[config.mk]
export PLATFORM = ihp-sg13g2
export DESIGN_NAME = multi_clk_div_flat
export DESIGN_NICKNAME = d
export VERILOG_FILES = /design/src/rtl/multi_clk_div_pkg.sv /design/src/rtl/multi_clk_div_if.sv /design/src/rtl/clk_div_ch.sv /design/src/rtl/multi_clk_div.sv /design/src/flat_wrapper.sv
export SDC_FILE = /design/constraint.sdc
export NUM_CORES = 1
export LEC_CHECK = 0
export BUFFER_PORTS_ARGS = -buffer_cell sg13g2_buf_4
export CORE_MARGIN = 25
export CORE_UTILIZATION = 50
export DETAILED_ROUTE_END_ITERATION = 12
export PLACE_DENSITY = 0.69
export SLEW_MARGIN = 20
export SYNTH_ARGS = -nofsm -noshare
export SYNTH_HDL_FRONTEND = slang
export SYNTH_SLANG_ARGS = --single-unit
[constraint.sdc]
create_clock -name i_ref_clk -period 3.4 [get_ports i_ref_clk]
set_clock_uncertainty 0.15 [all_clocks]
set_input_delay 0.51 -clock i_ref_clk [delete_from_list [all_inputs] [get_ports i_ref_clk]]
set_output_delay 0.51 -clock i_ref_clk [all_outputs]
set_load 0.01 [all_outputs]
[src/rtl/multi_clk_div_pkg.sv]
// Shared types and helpers for the multi-channel integer clock divider.
// Optional feature macro: MULTI_CLK_DIV_DUTY50_EN (see clk_div_ch).
package multi_clk_div_pkg;

  typedef enum logic {
    ST_BYPASS = 1'b0,
    ST_RUN    = 1'b1
  } ch_state_t;

  localparam int DEF_RATIO_W = 8;
  // Helpers work on a fixed wide ratio so any RATIO_W up to 32 can use them.
  localparam int RATIO_EXT_W = 32;

  function automatic logic [RATIO_EXT_W-1:0] hi_len(input logic [RATIO_EXT_W-1:0] ratio);
    return ratio >> 1;
  endfunction

  function automatic logic ratio_ok(input logic [RATIO_EXT_W-1:0] ratio);
    return ratio >= RATIO_EXT_W'(2);
  endfunction

endpackage

[src/rtl/multi_clk_div_if.sv]
// Per-channel enable/ratio inputs and divided-clock/tick/ack outputs of multi_clk_div.
interface multi_clk_div_if #(
  parameter int NUM_CH  = 2,
  parameter int RATIO_W = 8
);
  logic [NUM_CH-1:0]         i_clk_en;
  logic [NUM_CH*RATIO_W-1:0] i_div_ratio;
  logic [NUM_CH-1:0]         o_div_clk;
  logic [NUM_CH-1:0]         o_div_tick;
  logic [NUM_CH-1:0]         o_upd_done;

  modport master (
    output i_clk_en, i_div_ratio,
    input  o_div_clk, o_div_tick, o_upd_done
  );

  modport slave (
    input  i_clk_en, i_div_ratio,
    output o_div_clk, o_div_tick, o_upd_done
  );
endinterface

[src/rtl/clk_div_ch.sv]
// One divider channel: period counter, BYPASS/RUN state machine, tick and update-ack pulses.
// With MULTI_CLK_DIV_DUTY50_EN a negedge flop stretches odd-ratio high time by half a cycle.
//
// state     | meaning
// ST_BYPASS | output follows i_ref_clk; waits for enable with ratio >= 2
// ST_RUN    | output is the divided clock; ratio/enable sampled only at wrap
module clk_div_ch
  import multi_clk_div_pkg::*;
#(
  parameter int RATIO_W = DEF_RATIO_W
) (
  input  logic               i_ref_clk,
  input  logic               i_rst,
  input  logic               i_clk_en,
  input  logic [RATIO_W-1:0] i_ratio,
  output logic               o_div_clk,
  output logic               o_div_tick,
  output logic               o_upd_done
);

  ch_state_t          r_state, w_state_n;
  logic [RATIO_W-1:0] r_cnt, w_cnt_n;
  logic [RATIO_W-1:0] r_act, w_act_n;
  logic               r_div_q, w_div_q_n;
  logic               r_tick, w_tick_n;
  logic               r_upd, w_upd_n;

  logic               w_en_ok;
  logic               w_wrap;
  logic [RATIO_W-1:0] w_last;
  logic [RATIO_W-1:0] w_cnt_inc;
  logic [RATIO_W-1:0] w_hi;
  logic               w_run_clk;

  assign w_en_ok   = i_clk_en && ratio_ok(RATIO_EXT_W'(i_ratio));
  // Full-width compare keeps a ratio of 2^RATIO_W-1 from overflowing cnt.
  assign w_last    = r_act - RATIO_W'(1);
  assign w_wrap    = (r_cnt == w_last);
  assign w_cnt_inc = r_cnt + RATIO_W'(1);
  assign w_hi      = RATIO_W'(hi_len(RATIO_EXT_W'(r_act)));

  always_ff @(posedge i_ref_clk or posedge i_rst) begin
    if (i_rst) begin
      r_state <= ST_BYPASS;
      r_cnt   <= '0;
      r_act   <= '0;
      r_div_q <= 1'b0;
      r_tick  <= 1'b0;
      r_upd   <= 1'b0;
    end else begin
      r_state <= w_state_n;
      r_cnt   <= w_cnt_n;
      r_act   <= w_act_n;
      r_div_q <= w_div_q_n;
      r_tick  <= w_tick_n;
      r_upd   <= w_upd_n;
    end
  end

  // Every transition lands on a posedge where the output is, or becomes, high.
  always_comb begin
    w_state_n = r_state;
    w_cnt_n   = r_cnt;
    w_act_n   = r_act;
    w_div_q_n = r_div_q;
    w_tick_n  = 1'b0;
    w_upd_n   = 1'b0;
    case (r_state)
      ST_BYPASS: begin
        if (w_en_ok) begin
          w_state_n = ST_RUN;
          w_act_n   = i_ratio;
          w_cnt_n   = '0;
          w_div_q_n = 1'b1;
          w_tick_n  = 1'b1;
          w_upd_n   = 1'b1;
        end
      end
      ST_RUN: begin
        if (w_wrap) begin
          w_cnt_n = '0;
          if (!w_en_ok) begin
            w_state_n = ST_BYPASS;
            w_div_q_n = 1'b0;
            w_upd_n   = 1'b1;
          end else begin
            w_div_q_n = 1'b1;
            w_tick_n  = 1'b1;
            if (i_ratio != r_act) begin
              w_act_n = i_ratio;
              w_upd_n = 1'b1;
            end
          end
        end else begin
          w_cnt_n   = w_cnt_inc;
          w_div_q_n = (w_cnt_inc < w_hi);
        end
      end
      default: begin
        w_state_n = ST_BYPASS;
      end
    endcase
  end

`ifdef MULTI_CLK_DIV_DUTY50_EN
  logic r_div_n;

  always_ff @(negedge i_ref_clk or posedge i_rst) begin
    if (i_rst) r_div_n <= 1'b0;
    else       r_div_n <= r_div_q;
  end

  assign w_run_clk = r_act[0] ? (r_div_q | r_div_n) : r_div_q;
`else
  assign w_run_clk = r_div_q;
`endif

  assign o_div_clk  = (r_state == ST_RUN) ? w_run_clk : i_ref_clk;
  assign o_div_tick = r_tick;
  assign o_upd_done = r_upd;

endmodule

[src/rtl/multi_clk_div.sv]
// NUM_CH independent integer clock dividers sharing one reference clock and reset.
// Optional feature macro: MULTI_CLK_DIV_DUTY50_EN (50% duty for odd ratios).
module multi_clk_div
  import multi_clk_div_pkg::*;
#(
  parameter int NUM_CH  = 2,
  parameter int RATIO_W = DEF_RATIO_W
) (
  input  logic            i_ref_clk,
  input  logic            i_rst,
  multi_clk_div_if.slave  bus
);

  logic [NUM_CH-1:0]         w_clk_en;
  logic [NUM_CH*RATIO_W-1:0] w_ratio;
  logic [NUM_CH-1:0]         w_div_clk;
  logic [NUM_CH-1:0]         w_div_tick;
  logic [NUM_CH-1:0]         w_upd_done;

  assign w_clk_en = bus.i_clk_en;
  assign w_ratio  = bus.i_div_ratio;

  for (genvar k = 0; k < NUM_CH; k++) begin : g_ch
    clk_div_ch #(
      .RATIO_W (RATIO_W)
    ) u_ch (
      .i_ref_clk  (i_ref_clk),
      .i_rst      (i_rst),
      .i_clk_en   (w_clk_en[k]),
      .i_ratio    (w_ratio[k*RATIO_W +: RATIO_W]),
      .o_div_clk  (w_div_clk[k]),
      .o_div_tick (w_div_tick[k]),
      .o_upd_done (w_upd_done[k])
    );
  end

  assign bus.o_div_clk  = w_div_clk;
  assign bus.o_div_tick = w_div_tick;
  assign bus.o_upd_done = w_upd_done;

endmodule

[src/flat_wrapper.sv]
// flat-port wrapper written by rule: the top's interface ports become plain ports
module multi_clk_div_flat import multi_clk_div_pkg::*;
#(
  parameter int NUM_CH  = 2,
  parameter int RATIO_W = DEF_RATIO_W
)
  (i_ref_clk, i_rst, bus_i_clk_en, bus_i_div_ratio, bus_o_div_clk, bus_o_div_tick, bus_o_upd_done);
  multi_clk_div_if #(.NUM_CH(NUM_CH), .RATIO_W(RATIO_W)) bus_i ();
  input  logic i_ref_clk;
  input  logic i_rst;
  input wire logic [$bits(bus_i.i_clk_en)-1:0] bus_i_clk_en;
  input wire logic [$bits(bus_i.i_div_ratio)-1:0] bus_i_div_ratio;
  output wire logic [$bits(bus_i.o_div_clk)-1:0] bus_o_div_clk;
  output wire logic [$bits(bus_i.o_div_tick)-1:0] bus_o_div_tick;
  output wire logic [$bits(bus_i.o_upd_done)-1:0] bus_o_upd_done;
  assign bus_i.i_clk_en = bus_i_clk_en;
  assign bus_i.i_div_ratio = bus_i_div_ratio;
  assign bus_o_div_clk = bus_i.o_div_clk;
  assign bus_o_div_tick = bus_i.o_div_tick;
  assign bus_o_upd_done = bus_i.o_upd_done;
  multi_clk_div #(.NUM_CH(NUM_CH), .RATIO_W(RATIO_W)) u_core (.i_ref_clk(i_ref_clk), .i_rst(i_rst), .bus(bus_i));
endmodule
## Word-level counts from Yosys, hierarchy flattened

Cells that the tools add are included.
W data, S select, Z words.

| cells by class | value |
|---|---|
| add/sub/neg operators | 4 |
| order comparisons | 4 |
| equality and inequality tests | 12 |
| multiplexer cells | 42 |
| bitwise operators | 2 |
| reduce and logical (&&, ||, !) cells | 4 |

Operator list:

| cell | count |
|---|---|
| $mux W8 | 12 |
| $pmux W8 S2 | 4 |
| $mux W1 | 18 |
| $add A8 B1 Y8 const B | 2 |
| $eq A8 B8 Y1 | 2 |
| $ge A8 B2 Y1 const B | 2 |
| $lt A8 B7 Y1 | 2 |
| $ne A8 B8 Y1 | 2 |
| $pmux W1 S2 | 8 |
| $sub A8 B1 Y8 const B | 2 |
| $ne A2 B1 Y1 const B | 6 |
| $reduce_and A4 Y1 | 2 |
| $ne A2 B2 Y1 const B | 2 |
| $logic_and A1 B1 Y1 | 2 |
| $not A1 Y1 | 2 |

| storage, ports and cells | value |
|---|---|
| register bits after elaboration | 40 |
| input bits | 20 |
| word-level logic and storage cells | 80 |

## Depth between registers and ports, before layout

Gate-level depths: netlist (run 1).

| logic depth | value |
|---|---|
| depth in word-level cells | 5 |
| depth in mapped cells | 9 |
| gate-level depth less buffers | 7 |

## Cells and area by module

Synthesis (run 1) repeated with hierarchy kept, for this count alone.

| second synthesis, totals | value |
|---|---|
| cell total of the unflattened synthesis | 494 |
| area, all modules | 6,621.8 um^2 |

By module, submodules not included:

| module | times used | cells each | area each (um^2) | seq. area each (um^2) |
|---|---|---|---|---|
| clk_div_ch | 2 | 247 | 3,310.9 | 979.8 |

==> run summary, run 1 <==
Placed design
• Port Buf Inserts: 25
• dpl cells: 388
• final weighted congestion of routability-driven global placement: 0.5218
• hpwl dp: 7.270 mm

Clock network
• Clock Latency Late Sink: 0.31 ns
• number of buffers inserted for hold repair after clock tree synthesis: 0
• buffers inserted during post-CTS setup optimization: 0
• clock transition at the registers of the reported paths: 0.04 ns
• clock tree from TritonCTS: done
• quantity of gates resized following cts: 0

Min path
• Hold Crit Start: u_core.g_ch[0].u_ch.r_cnt[7]
• depth of the worst hold-timing path: 2
• class of the tightest hold or removal check: flip-flop to flip-flop
• destination of the worst hold path: u_core.g_ch[0].u_ch.r_cnt[7]

Floorplanning
• number of tap cells inserted: 0
• Core Box Area: 10100 sq um
• num ports: 26
• starting density of the core: 52.80%
• # rows: 26
• die span in x: 153.3 um
• area enclosed by the die boundary: 23490 sq um
• y dimension of the die: 153.3 um

Timing
• Worst Tran Pin Value: 0.5691 ns
• number of hold violations in the final report: 0
• number of max-fanout violations in the final report: 0
• worst hold margin: 0.1851 ns
• Setup violations, final: 0
• total negative setup slack: 0 ns
• RSZ-0062 raised after global routing: false
• max-slew violations: 0
• worst relative slew slack: 77.30%

Global routing
• via count of the first global-routing pass: 2623
• wire length of the first global-routing pass: 15.60 mm
• largest net degree at the start of global routing: 9
• antenna violations before repair: 0
• All-Layer GR Usage: 5.730%
• sum of overflow across all layers after global routing: 0

Status
• result of the run: finished, final reports clean

Synthesis
• sequential cell area fraction in the yosys report: 36.76%
• synthesized flop and latch total: 40
• net count after synthesis: 385
• largest cells by area after synthesis: sg13g2_dfrbpq_1 37%, sg13g2_mux2_1 7.5%, sg13g2_o21ai_1 6.3%
• combined area of all synthesized cells: 5331 sq um
• post-synth cell types: 31
• top cell type by total area after synthesis: sg13g2_dfrbpq_1
• top-area cell type share of the netlist area: 36.76%
• Avg Cell Area, Syn: 14.60 sq um
• Yosys warning total: 1
• Syn Inst Count: 365

Setup path
• worst reg2reg path endpoint: u_core.g_ch[0].u_ch.r_act[6]
• critical path type: clock port to output pin
• Critical Path Fanout Max: 2
• setup slack on the worst flop-to-flop path: 1.41 ns
• number of cells on the worst reg-to-reg path: 8
• category of the worst setup path launch point: clock port
• Data arrival, critical path: 2.04 ns
• R2R Path Start: u_core.g_ch[0].u_ch.r_act[2]
• endpoint required time on the critical path: 2.74 ns
• category of the worst setup path capture point: output pin

Layout
• leading cell types in the layout, fill and taps excluded: 40 x sg13g2_dfrbpq_1, 38 x sg13g2_buf_4, 37 x sg13g2_o21ai_1
• antenna diode count: 0
• nets@finish: 423
• commonest non-fill, non-tap cell in the layout: sg13g2_dfrbpq_1
• share of layout cells above drive strength 1: 10.47%
• synthesis-to-layout area growth: 8.781%
• filler-free cell count of the finished design: 401

Power and ir drop
• standby leakage power: 294.3 nW
• Peak VDD IR: 0.003461 V
• Power Density: 392.3 nW/um^2

Routing
• post-detailed-routing wire length: 9.435 mm
• Antenna Nets Post-Route: 0
• first-iteration detailed-routing DRC count: 179
• routed via count: 2549
• average wire length per cell after detail routing: 23.53 um
• WL Metal2: 4.538 mm
• detailed-route vias per instance: 6.357
• Metal3 wire len: 4.765 mm
• Metal4 wire length: 131 um
• drc violations: 0
• number of optimization iterations in the first detailed-route pass: 4

Job
• max cap viols: 0

==> layout make-up <==
class                      instances  area (sq um)
timing repair buffer              47         508.0
clock buffer                      15         217.7
multi-input combinational        275          2983
fill                             580          4297
inverter                          24         130.6
sequential                        40          1960
==> layer usage <==
layer   share of wire, %  track usage (%)  vias up
Metal1                 -                -     1382
Metal2                48            12.92     1138
Metal3                51            10.24       29
Metal4               1.4                0        0
Metal5                 0                0        -
==> worst max-delay path, stage by stage <==
cell and delay (ns):
sg13g2_buf_4 0.06, sg13g2_buf_4 0.07, sg13g2_mux2_1 0.12, sg13g2_buf_4 0.09
==> cell usage after synthesis <==
cell type / number
sg13g2_nand2_1: 31
sg13g2_a221oi_1: 10
sg13g2_nor4_1: 7
sg13g2_nor3_1: 14
sg13g2_inv_1: 24
sg13g2_nand3b_1: 1
sg13g2_mux2_1: 22
sg13g2_and4_1: 2
sg13g2_buf_2: 8
sg13g2_buf_16: 1
sg13g2_dfrbpq_1: 40
sg13g2_and2_1: 10
sg13g2_nand4_1: 11
sg13g2_buf_1: 16
sg13g2_xor2_1: 20
sg13g2_xnor2_1: 9
sg13g2_nand2b_1: 5
sg13g2_or4_1: 3
sg13g2_buf_8: 1
sg13g2_nor2b_1: 13
sg13g2_a21oi_1: 21
sg13g2_or2_1: 6
sg13g2_and3_1: 4
sg13g2_nand3_1: 12
sg13g2_nor4_2: 2
sg13g2_o21ai_1: 37
sg13g2_a22oi_1: 8
sg13g2_nor2_1: 16
sg13g2_a21o_1: 8
sg13g2_or3_1: 1
sg13g2_a21oi_2: 2
==> sequential cells by signal (all words and copies together) (netlist names) <==
register	count
u_core.g_ch.u_ch.r_act	16
u_core.g_ch.u_ch.r_cnt	16
u_core.g_ch.u_ch.o_div_tick	2
u_core.g_ch.u_ch.o_upd_done	2
u_core.g_ch.u_ch.r_div_q	2
u_core.g_ch.u_ch.r_state	2
==> report_power, final <==
group          total (W)  switching (W)  internal [W]
combinational   0.000902       0.000450      0.000453
clock           0.000283       0.000127      0.000157
sequential       0.00109       0.000178      0.000911
==> how the worst max path moves through the flow <==
stage                          from                to  slack [ns]  depth (start not counted)
after global routing      i_ref_clk  bus_o_div_clk[1]        0.67                          4
after global placement    i_ref_clk  bus_o_div_clk[0]        0.86                          2
after CTS                 i_ref_clk  bus_o_div_clk[1]        0.69                          4
after floorplan           i_ref_clk  bus_o_div_clk[0]        0.87                          2
after detailed placement  i_ref_clk  bus_o_div_clk[0]        0.86                          2
final                     i_ref_clk  bus_o_div_clk[1]        0.70                          4
==> logic make-up after synthesis <==
| logic type | synth area share (%) |
|---|---|
| xor+xnor | 7.897 |
| simple gates | 23.90 |
| buf+inv | 7.284 |
| flops | 36.76 |
| mux | 7.489 |
| compound gates | 16.67 |
==> stage by stage <==
stage                     utilization (%)  total power [W]  area, sq um  setup WS, ns
final                               57.44         0.002275         5799        0.6992
after global routing                57.44         0.002442         5799        0.6689
after CTS                           57.44         0.002281         5799        0.6911
after detailed placement            55.57         0.002013         5610        0.8643
after global placement              55.57         0.001990         5610        0.8643
after floorplan                         -         0.001845         5331        0.8651
Note: power is estimated with default switching activity, not from simulation.
==> run 2: changes to the inputs <==
- clock period: 3.4 -> 2.5 ns (I/O delays scaled with it)
==> run 2 against run 1 <==
Net effect: setup slack worse by 0.32 ns; critical path type unchanged; clock power up 37%; die area did not move; global-route usage is 0.063 points higher; via count rose by 1.9%; total power is 36% higher; core utilization rose by 0.072 points; design area is 0.13% higher; hold slack worse by 0.065 ns.
==> run summary, run 2 (synthesis gave the netlist of run 1 again) <==
Setup path
• number of cells on the worst reg-to-reg path: 8, unchanged
• category of the worst setup path launch point: clock port, unchanged
• category of the worst setup path capture point: output pin, unchanged
• Critical Path Fanout Max: 2, unchanged
• critical path type: clock port to output pin, unchanged
• endpoint required time on the critical path: 1.98 ns, was 2.74 ns
• Data arrival, critical path: 1.59 ns, was 2.04 ns

Routing
• drc violations: 0, unchanged
• average wire length per cell after detail routing: 23.80 um, was 23.53 um
• routed via count: 2597, was 2549
• Antenna Nets Post-Route: 0, unchanged
• post-detailed-routing wire length: 9.568 mm, was 9.435 mm
• first-iteration detailed-routing DRC count: 183, was 179
• number of optimization iterations in the first detailed-route pass: 4, unchanged
• detailed-route vias per instance: 6.460, was 6.357

Clock network
• clock transition at the registers of the reported paths: 0.04 ns, about the same
• Clock Latency Late Sink: 0.30 ns, was 0.31 ns
• number of buffers inserted for hold repair after clock tree synthesis: 0, unchanged
• buffers inserted during post-CTS setup optimization: 0, unchanged
• quantity of gates resized following cts: 0, unchanged
• clock tree from TritonCTS: done, unchanged

Power and ir drop
• reported net switching power: 0.001035 W, was 0.0007541 W
• total power: 0.003103 W, was 0.002275 W
• Comb pwr share: 39.8%, was 39.7%
• standby leakage power: 296.0 nW, was 294.3 nW
• Clock Power Share: 12.5%, about the same
• part of the power in registers: 47.7%, was 47.9%
• Power Density: 534.4 nW/um^2, was 392.3 nW/um^2
• switching share of power: 33.35%, was 33.15%
• Peak VDD IR: 0.005243 V, was 0.003461 V
• internal power: 0.002068 W, was 0.001520 W

Layout
• share of layout cells above drive strength 1: 10.45%, was 10.47%
• Layout Utilization: 57.51%, was 57.44%
• commonest non-fill, non-tap cell in the layout: sg13g2_dfrbpq_1, unchanged
• number of fill cells in the layout: 565, was 580
• synthesis-to-layout area growth: 8.918%, was 8.781%
• antenna diode count: 0, unchanged
• leading cell types in the layout, fill and taps excluded: 40 x sg13g2_dfrbpq_1, 38 x sg13g2_buf_4, 37 x sg13g2_o21ai_1, unchanged
• largest registers ranked by flip-flop count: u_core.g_ch.u_ch.r_act: 16 flops, u_core.g_ch.u_ch.r_cnt: 16 flops, unchanged
• nets@finish: 424, was 423

Floorplanning
• y dimension of the die: 153.3 um, unchanged
• number of tap cells inserted: 0, unchanged
• die span in x: 153.3 um, unchanged
• Core Box Area: 10100 sq um, unchanged
• starting density of the core: 52.80%, unchanged
• num ports: 26, unchanged
• # rows: 26, unchanged
• area enclosed by the die boundary: 23490 sq um, unchanged

Placed design
• final weighted congestion of routability-driven global placement: 0.5231, was 0.5218
• Port Buf Inserts: 25, unchanged
• hpwl dp: 7.432 mm, was 7.270 mm
• pre-CTS setup slack: 0.5249 ns, was 0.8643 ns

Min path
• depth of the worst hold-timing path: 2, unchanged
• class of the tightest hold or removal check: primary input to flip-flop, was flip-flop to flip-flop

Job
• max cap viols: 0, unchanged

Timing
• max-slew violations: 0, unchanged
• least setup slack across all paths after layout: 0.3805 ns, was 0.6992 ns
• number of max-fanout violations in the final report: 0, unchanged
• worst hold margin: 0.1200 ns, was 0.1851 ns
• total negative setup slack: 0 ns, unchanged
• RSZ-0062 raised after global routing: false, unchanged
• Worst Tran Pin Value: 0.5849 ns, was 0.5691 ns
• number of hold violations in the final report: 0, unchanged
• worst relative slew slack: 76.67%, was 77.30%
• Setup violations, final: 0, unchanged

Global routing
• All-Layer GR Usage: 5.793%, was 5.730%
• sum of overflow across all layers after global routing: 0, unchanged
• largest net degree at the start of global routing: 9, unchanged
• antenna violations before repair: 0, unchanged
• via count of the first global-routing pass: 2670, was 2623
• wire length of the first global-routing pass: 15.82 mm, was 15.60 mm

Status
• result of the run: finished, final reports clean, unchanged

[run 2: cell count changes in the layout (fill, tap and decap cells not counted), sizes merged]
| cell | change |
|---|---|
| buf | +1 |
[run 2: power groups by stage]
stage | sequential, W | clock [W] | combinational (W)
global placement | 0.00148 | 0.0000314 | 0.00119
detailed placement | 0.00149 | 0.0000314 | 0.00122
CTS | 0.00148 | 0.000397 | 0.00122
finish | 0.00148 | 0.000388 | 0.00123
floorplan | 0.00136 | 0.0000205 | 0.00113
global route | 0.00152 | 0.000430 | 0.00137
[run 2: worst max-delay path: stages]
cell           delay [ns]
sg13g2_buf_4         0.06
sg13g2_buf_4         0.07
sg13g2_mux2_1        0.13
sg13g2_buf_4         0.09
[run 2: routing by layer]
layer / wire [um] / track usage (%)
Metal3: 4796 / 10.42
Metal2: 4705 / 12.98
Metal4: 66 / 0
Metal5: 0 / 0
[run 2: layout make-up]
cell class | count | area [sq um] | area share [%]
repair buffers | 48 | 515.3 | 8.875
inverters | 24 | 130.6 | 2.250
flip-flops and latches | 40 | 1960 | 33.75
multi-input cells | 275 | 2983 | 51.37
clock buffers | 15 | 217.7 | 3.750
[run 2: path summary, 6_finish.rpt]
check	startpoint	end	slack, ns
setup / recovery	i_ref_clk	bus_o_div_clk[1]	0.38
hold / removal	bus_i_div_ratio[0]	u_core.g_ch[0].u_ch.r_act[0]	0.12
setup reg to reg	u_core.g_ch[0].u_ch.r_act[2]	u_core.g_ch[0].u_ch.r_act[4]	0.50
hold reg to reg	u_core.g_ch[1].u_ch.r_cnt[0]	u_core.g_ch[1].u_ch.r_cnt[1]	0.18
max in group asynchronous	i_rst	u_core.g_ch[1].u_ch.r_act[3]	1.45
min in group asynchronous	i_rst	u_core.g_ch[0].u_ch.r_act[0]	0.21
[run 2: per-stage QoR]
stage,cells,instance area [sq um]
2_1_floorplan,365,5331
3_3_place_gp,389,5617
3_5_place_dp,389,5617
4_1_cts,402,5806
5_1_grt,402,5806
6_report,402,5806
==> run 3: changes to the inputs <==
- ABC_AREA: default -> 1
- PLACE_DENSITY: 0.69 -> 0.7
- clock period: 2.5 -> 2.05 ns (I/O delays scaled with it)
==> run 3 against run 2 <==
Net effect: design area shrank 5.9%; routed wire length fell by 11%; via count shrank 4.5%; clock-buffer cell count shrank 3; critical path type unchanged; largest power group unchanged; sequential share of layout area increased by 2.1 points.
==> run summary, run 3 <==
Global routing
• wire length of the first global-routing pass: 14.16 mm, was 15.82 mm
• All-Layer GR Usage: 5.519%, was 5.793%
• antenna violations before repair: 0, unchanged
• fraction of Metal4 tracks used by global routing: 0%, unchanged
• global routing Metal3 resource utilization: 9.273%, was 10.42%
• most used routing layer: Metal2, unchanged
• largest net degree at the start of global routing: 9, unchanged
• Metal2 usage: 13.23%, was 12.98%
• via count of the first global-routing pass: 2472, was 2670
• sum of overflow across all layers after global routing: 0, unchanged

Clock network
• number of buffers created by CTS: 9
• buffers inserted during post-CTS setup optimization: 0, unchanged
• Clock Latency Late Sink: 0.23 ns, was 0.30 ns
• Bufs on Longest Clock Path: 2
• number of buffers inserted for hold repair after clock tree synthesis: 0, unchanged
• CTS root buf: sg13g2_buf_4
• clock transition at the registers of the reported paths: 0.04 ns, about the same
• quantity of gates resized following cts: 0, unchanged
• maximum level of the CTS H-tree: 3
• clock tree from TritonCTS: done, unchanged

Synthesis
• net count after synthesis: 405, was 385
• top-area cell type share of the netlist area: 39.62%, was 36.76%
• largest cells by area after synthesis: sg13g2_dfrbpq_1 40%, sg13g2_nand2_1 18%, sg13g2_nand3_1 6.6%, was sg13g2_dfrbpq_1 37%, sg13g2_mux2_1 7.5%, sg13g2_o21ai_1 6.3%
• sequential cell area fraction in the yosys report: 39.62%, was 36.76%
• combined area of all synthesized cells: 4946 sq um, was 5331 sq um
• post-synth cell types: 24, was 31
• Yosys warning total: 1, unchanged
• Top FF cell, synth: sg13g2_dfrbpq_1, unchanged
• Syn Inst Count: 385, was 365
• Avg Cell Area, Syn: 12.85 sq um, was 14.60 sq um
• cell with the most instances after synthesis: sg13g2_nand2_1, was sg13g2_dfrbpq_1
• most common library cells after synthesis: 122 x sg13g2_nand2_1, 41 x sg13g2_inv_1, 40 x sg13g2_dfrbpq_1, 36 x sg13g2_nand3_1, 25 x sg13g2_nor2_1, was 40 x sg13g2_dfrbpq_1, 37 x sg13g2_o21ai_1, 31 x sg13g2_nand2_1, 24 x sg13g2_inv_1, 22 x sg13g2_mux2_1
• synthesized flop and latch total: 40, unchanged
• top cell type by total area after synthesis: sg13g2_dfrbpq_1, unchanged

Job
• max cap viols: 0, unchanged

Layout
• antenna diode count: 0, unchanged
• commonest non-fill, non-tap cell in the layout: sg13g2_nand2_1, was sg13g2_dfrbpq_1
• largest registers ranked by flip-flop count: u_core.g_ch.u_ch.r_act: 16 flops, u_core.g_ch.u_ch.r_cnt: 16 flops, unchanged
• share of layout cells above drive strength 1: 10.44%, was 10.45%
• synthesis-to-layout area growth: 10.42%, was 8.918%
• nets@finish: 446, was 424
• area used by multi-input combinational logic: 2616 sq um, was 2983 sq um
• area taken by flip-flops and latches: 1960 sq um, unchanged
• filler-free cell count of the finished design: 431, was 402
• Design Area, Final: 5461 sq um, was 5806 sq um
• number of fill cells in the layout: 546, was 565
• leading cell types in the layout, fill and taps excluded: 122 x sg13g2_nand2_1, 48 x sg13g2_inv_1, 40 x sg13g2_dfrbpq_1, was 40 x sg13g2_dfrbpq_1, 38 x sg13g2_buf_4, 37 x sg13g2_o21ai_1

Placed design
• dpl cells: 414, was 389
• total placed instance area: 5285 sq um, was 5617 sq um
• final weighted congestion of routability-driven global placement: 0.4773, was 0.5231
• hpwl dp: 6.875 mm, was 7.432 mm
• Port Buf Inserts: 25, unchanged

Setup path
• setup slack on the worst flop-to-flop path: 0.25 ns, was 0.50 ns
• first element of the critical path: i_ref_clk, unchanged
• category of the worst setup path capture point: output pin, unchanged
• Data arrival, critical path: 1.41 ns, was 1.59 ns
• endpoint required time on the critical path: 1.59 ns, was 1.98 ns
• critical path endpoint: bus_o_div_clk[1], unchanged
• category of the worst setup path launch point: clock port, unchanged
• Critical Path Fanout Max: 8, was 2
• worst reg2reg path endpoint: u_core.g_ch[1].u_ch.r_act[0], was u_core.g_ch[0].u_ch.r_act[4]
• R2R Path Start: u_core.g_ch[1].u_ch.r_act[1], was u_core.g_ch[0].u_ch.r_act[2]
• critical path type: clock port to output pin, unchanged
• number of cells on the worst reg-to-reg path: 12, was 8

Routing
• first-iteration detailed-routing DRC count: 165, was 183
• average wire length per cell after detail routing: 19.80 um, was 23.80 um
• Metal4 wire length: 128 um, was 66 um
• detailed-route vias per instance: 5.752, was 6.460
• drc violations: 0, unchanged
• routed via count: 2479, was 2597
• number of optimization iterations in the first detailed-route pass: 4, unchanged
• Antenna Nets Post-Route: 0, unchanged
• Metal3 wire len: 4.057 mm, was 4.796 mm
• WL Metal2: 4.349 mm, was 4.705 mm
• post-detailed-routing wire length: 8.535 mm, was 9.568 mm

Floorplanning
• num ports: 26, unchanged
• Core Box Area: 9344 sq um, was 10100 sq um
• die span in x: 149.5 um, was 153.3 um
• area enclosed by the die boundary: 22340 sq um, was 23490 sq um
• starting density of the core: 52.93%, was 52.80%
• number of tap cells inserted: 0, unchanged
• # rows: 25, was 26
• y dimension of the die: 149.5 um, was 153.3 um

Power and ir drop
• standby leakage power: 264.8 nW, was 296.0 nW
• Power Density: 634.7 nW/um^2, was 534.4 nW/um^2
• Peak VDD IR: 0.006296 V, was 0.005243 V

Timing
• worst relative slew slack: 90.52%, was 76.67%
• Worst Tran Pin Value: 0.2378 ns, was 0.5849 ns
• Setup violations, final: 0, unchanged
• max-slew violations: 0, unchanged
• number of hold violations in the final report: 0, unchanged
• total negative setup slack: 0 ns, unchanged
• RSZ-0062 raised after global routing: false, unchanged
• number of max-fanout violations in the final report: 0, unchanged

Min path
• class of the tightest hold or removal check: primary input to flip-flop, unchanged

Status
• result of the run: finished, final reports clean, unchanged

[run 3: power breakdown]
group	internal (W)	total, W	switching, W
logic	0.000577	0.00129	0.000710
registers	0.00151	0.00177	0.000266
clock network	0.000201	0.000409	0.000208
[run 3: how the worst min path moves through the flow]
stage                                            start                      endpoint  slack (ns)  cells past startpoint
after floorplan           u_core.g_ch[1].u_ch.r_cnt[3]  u_core.g_ch[1].u_ch.r_cnt[3]        0.13                      2
after global placement    u_core.g_ch[1].u_ch.r_cnt[5]  u_core.g_ch[1].u_ch.r_cnt[5]        0.14                      2
after detailed placement  u_core.g_ch[0].u_ch.r_cnt[6]  u_core.g_ch[0].u_ch.r_cnt[6]        0.15                      2
after CTS                          bus_i_div_ratio[10]  u_core.g_ch[1].u_ch.r_act[2]        0.08                      3
after global routing                bus_i_div_ratio[9]  u_core.g_ch[1].u_ch.r_act[1]        0.08                      3
final                              bus_i_div_ratio[10]  u_core.g_ch[1].u_ch.r_act[2]        0.09                      3
[run 3: cells by family after synthesis]
family / share of synthesized area, %
compound gates: 7.883
simple gates: 34.74
flops: 39.62
buf+inv: 7.484
xor+xnor: 10.27
[run 3: per-layer routing]
layer	share of wire [%]	vias up
Metal3	48	33
Metal2	51	1104
Metal4	1.5	0
Metal1	-	1342
Metal5	0	-
[run 3: layout make-up]
cell class | count | area share, %
inverters | 40 | 3.987
flip-flops and latches | 40 | 35.88
multi-input cells | 291 | 47.91
clock buffers | 12 | 3.056
clock inverters | 8 | 0.7973
repair buffers | 40 | 8.372
[run 3: critical path, cell delays in order]
cell            delay, ns
sg13g2_buf_4         0.09
sg13g2_buf_4         0.10
sg13g2_inv_1         0.04
sg13g2_o21ai_1       0.06
sg13g2_buf_4         0.09
[run 3: stage by stage]
stage	total power (W)	utilization, %	hold WS, ns	worst slack (ns)
floorplan	0.002820	-	0.1283	0.4014
global placement	0.003063	56.56	0.1396	0.3695
detailed placement	0.003100	56.56	0.1459	0.2758
CTS	0.003478	58.45	0.08263	0.1739
global route	0.003729	58.45	0.07800	0.02199
finish	0.003466	58.45	0.09288	0.1863
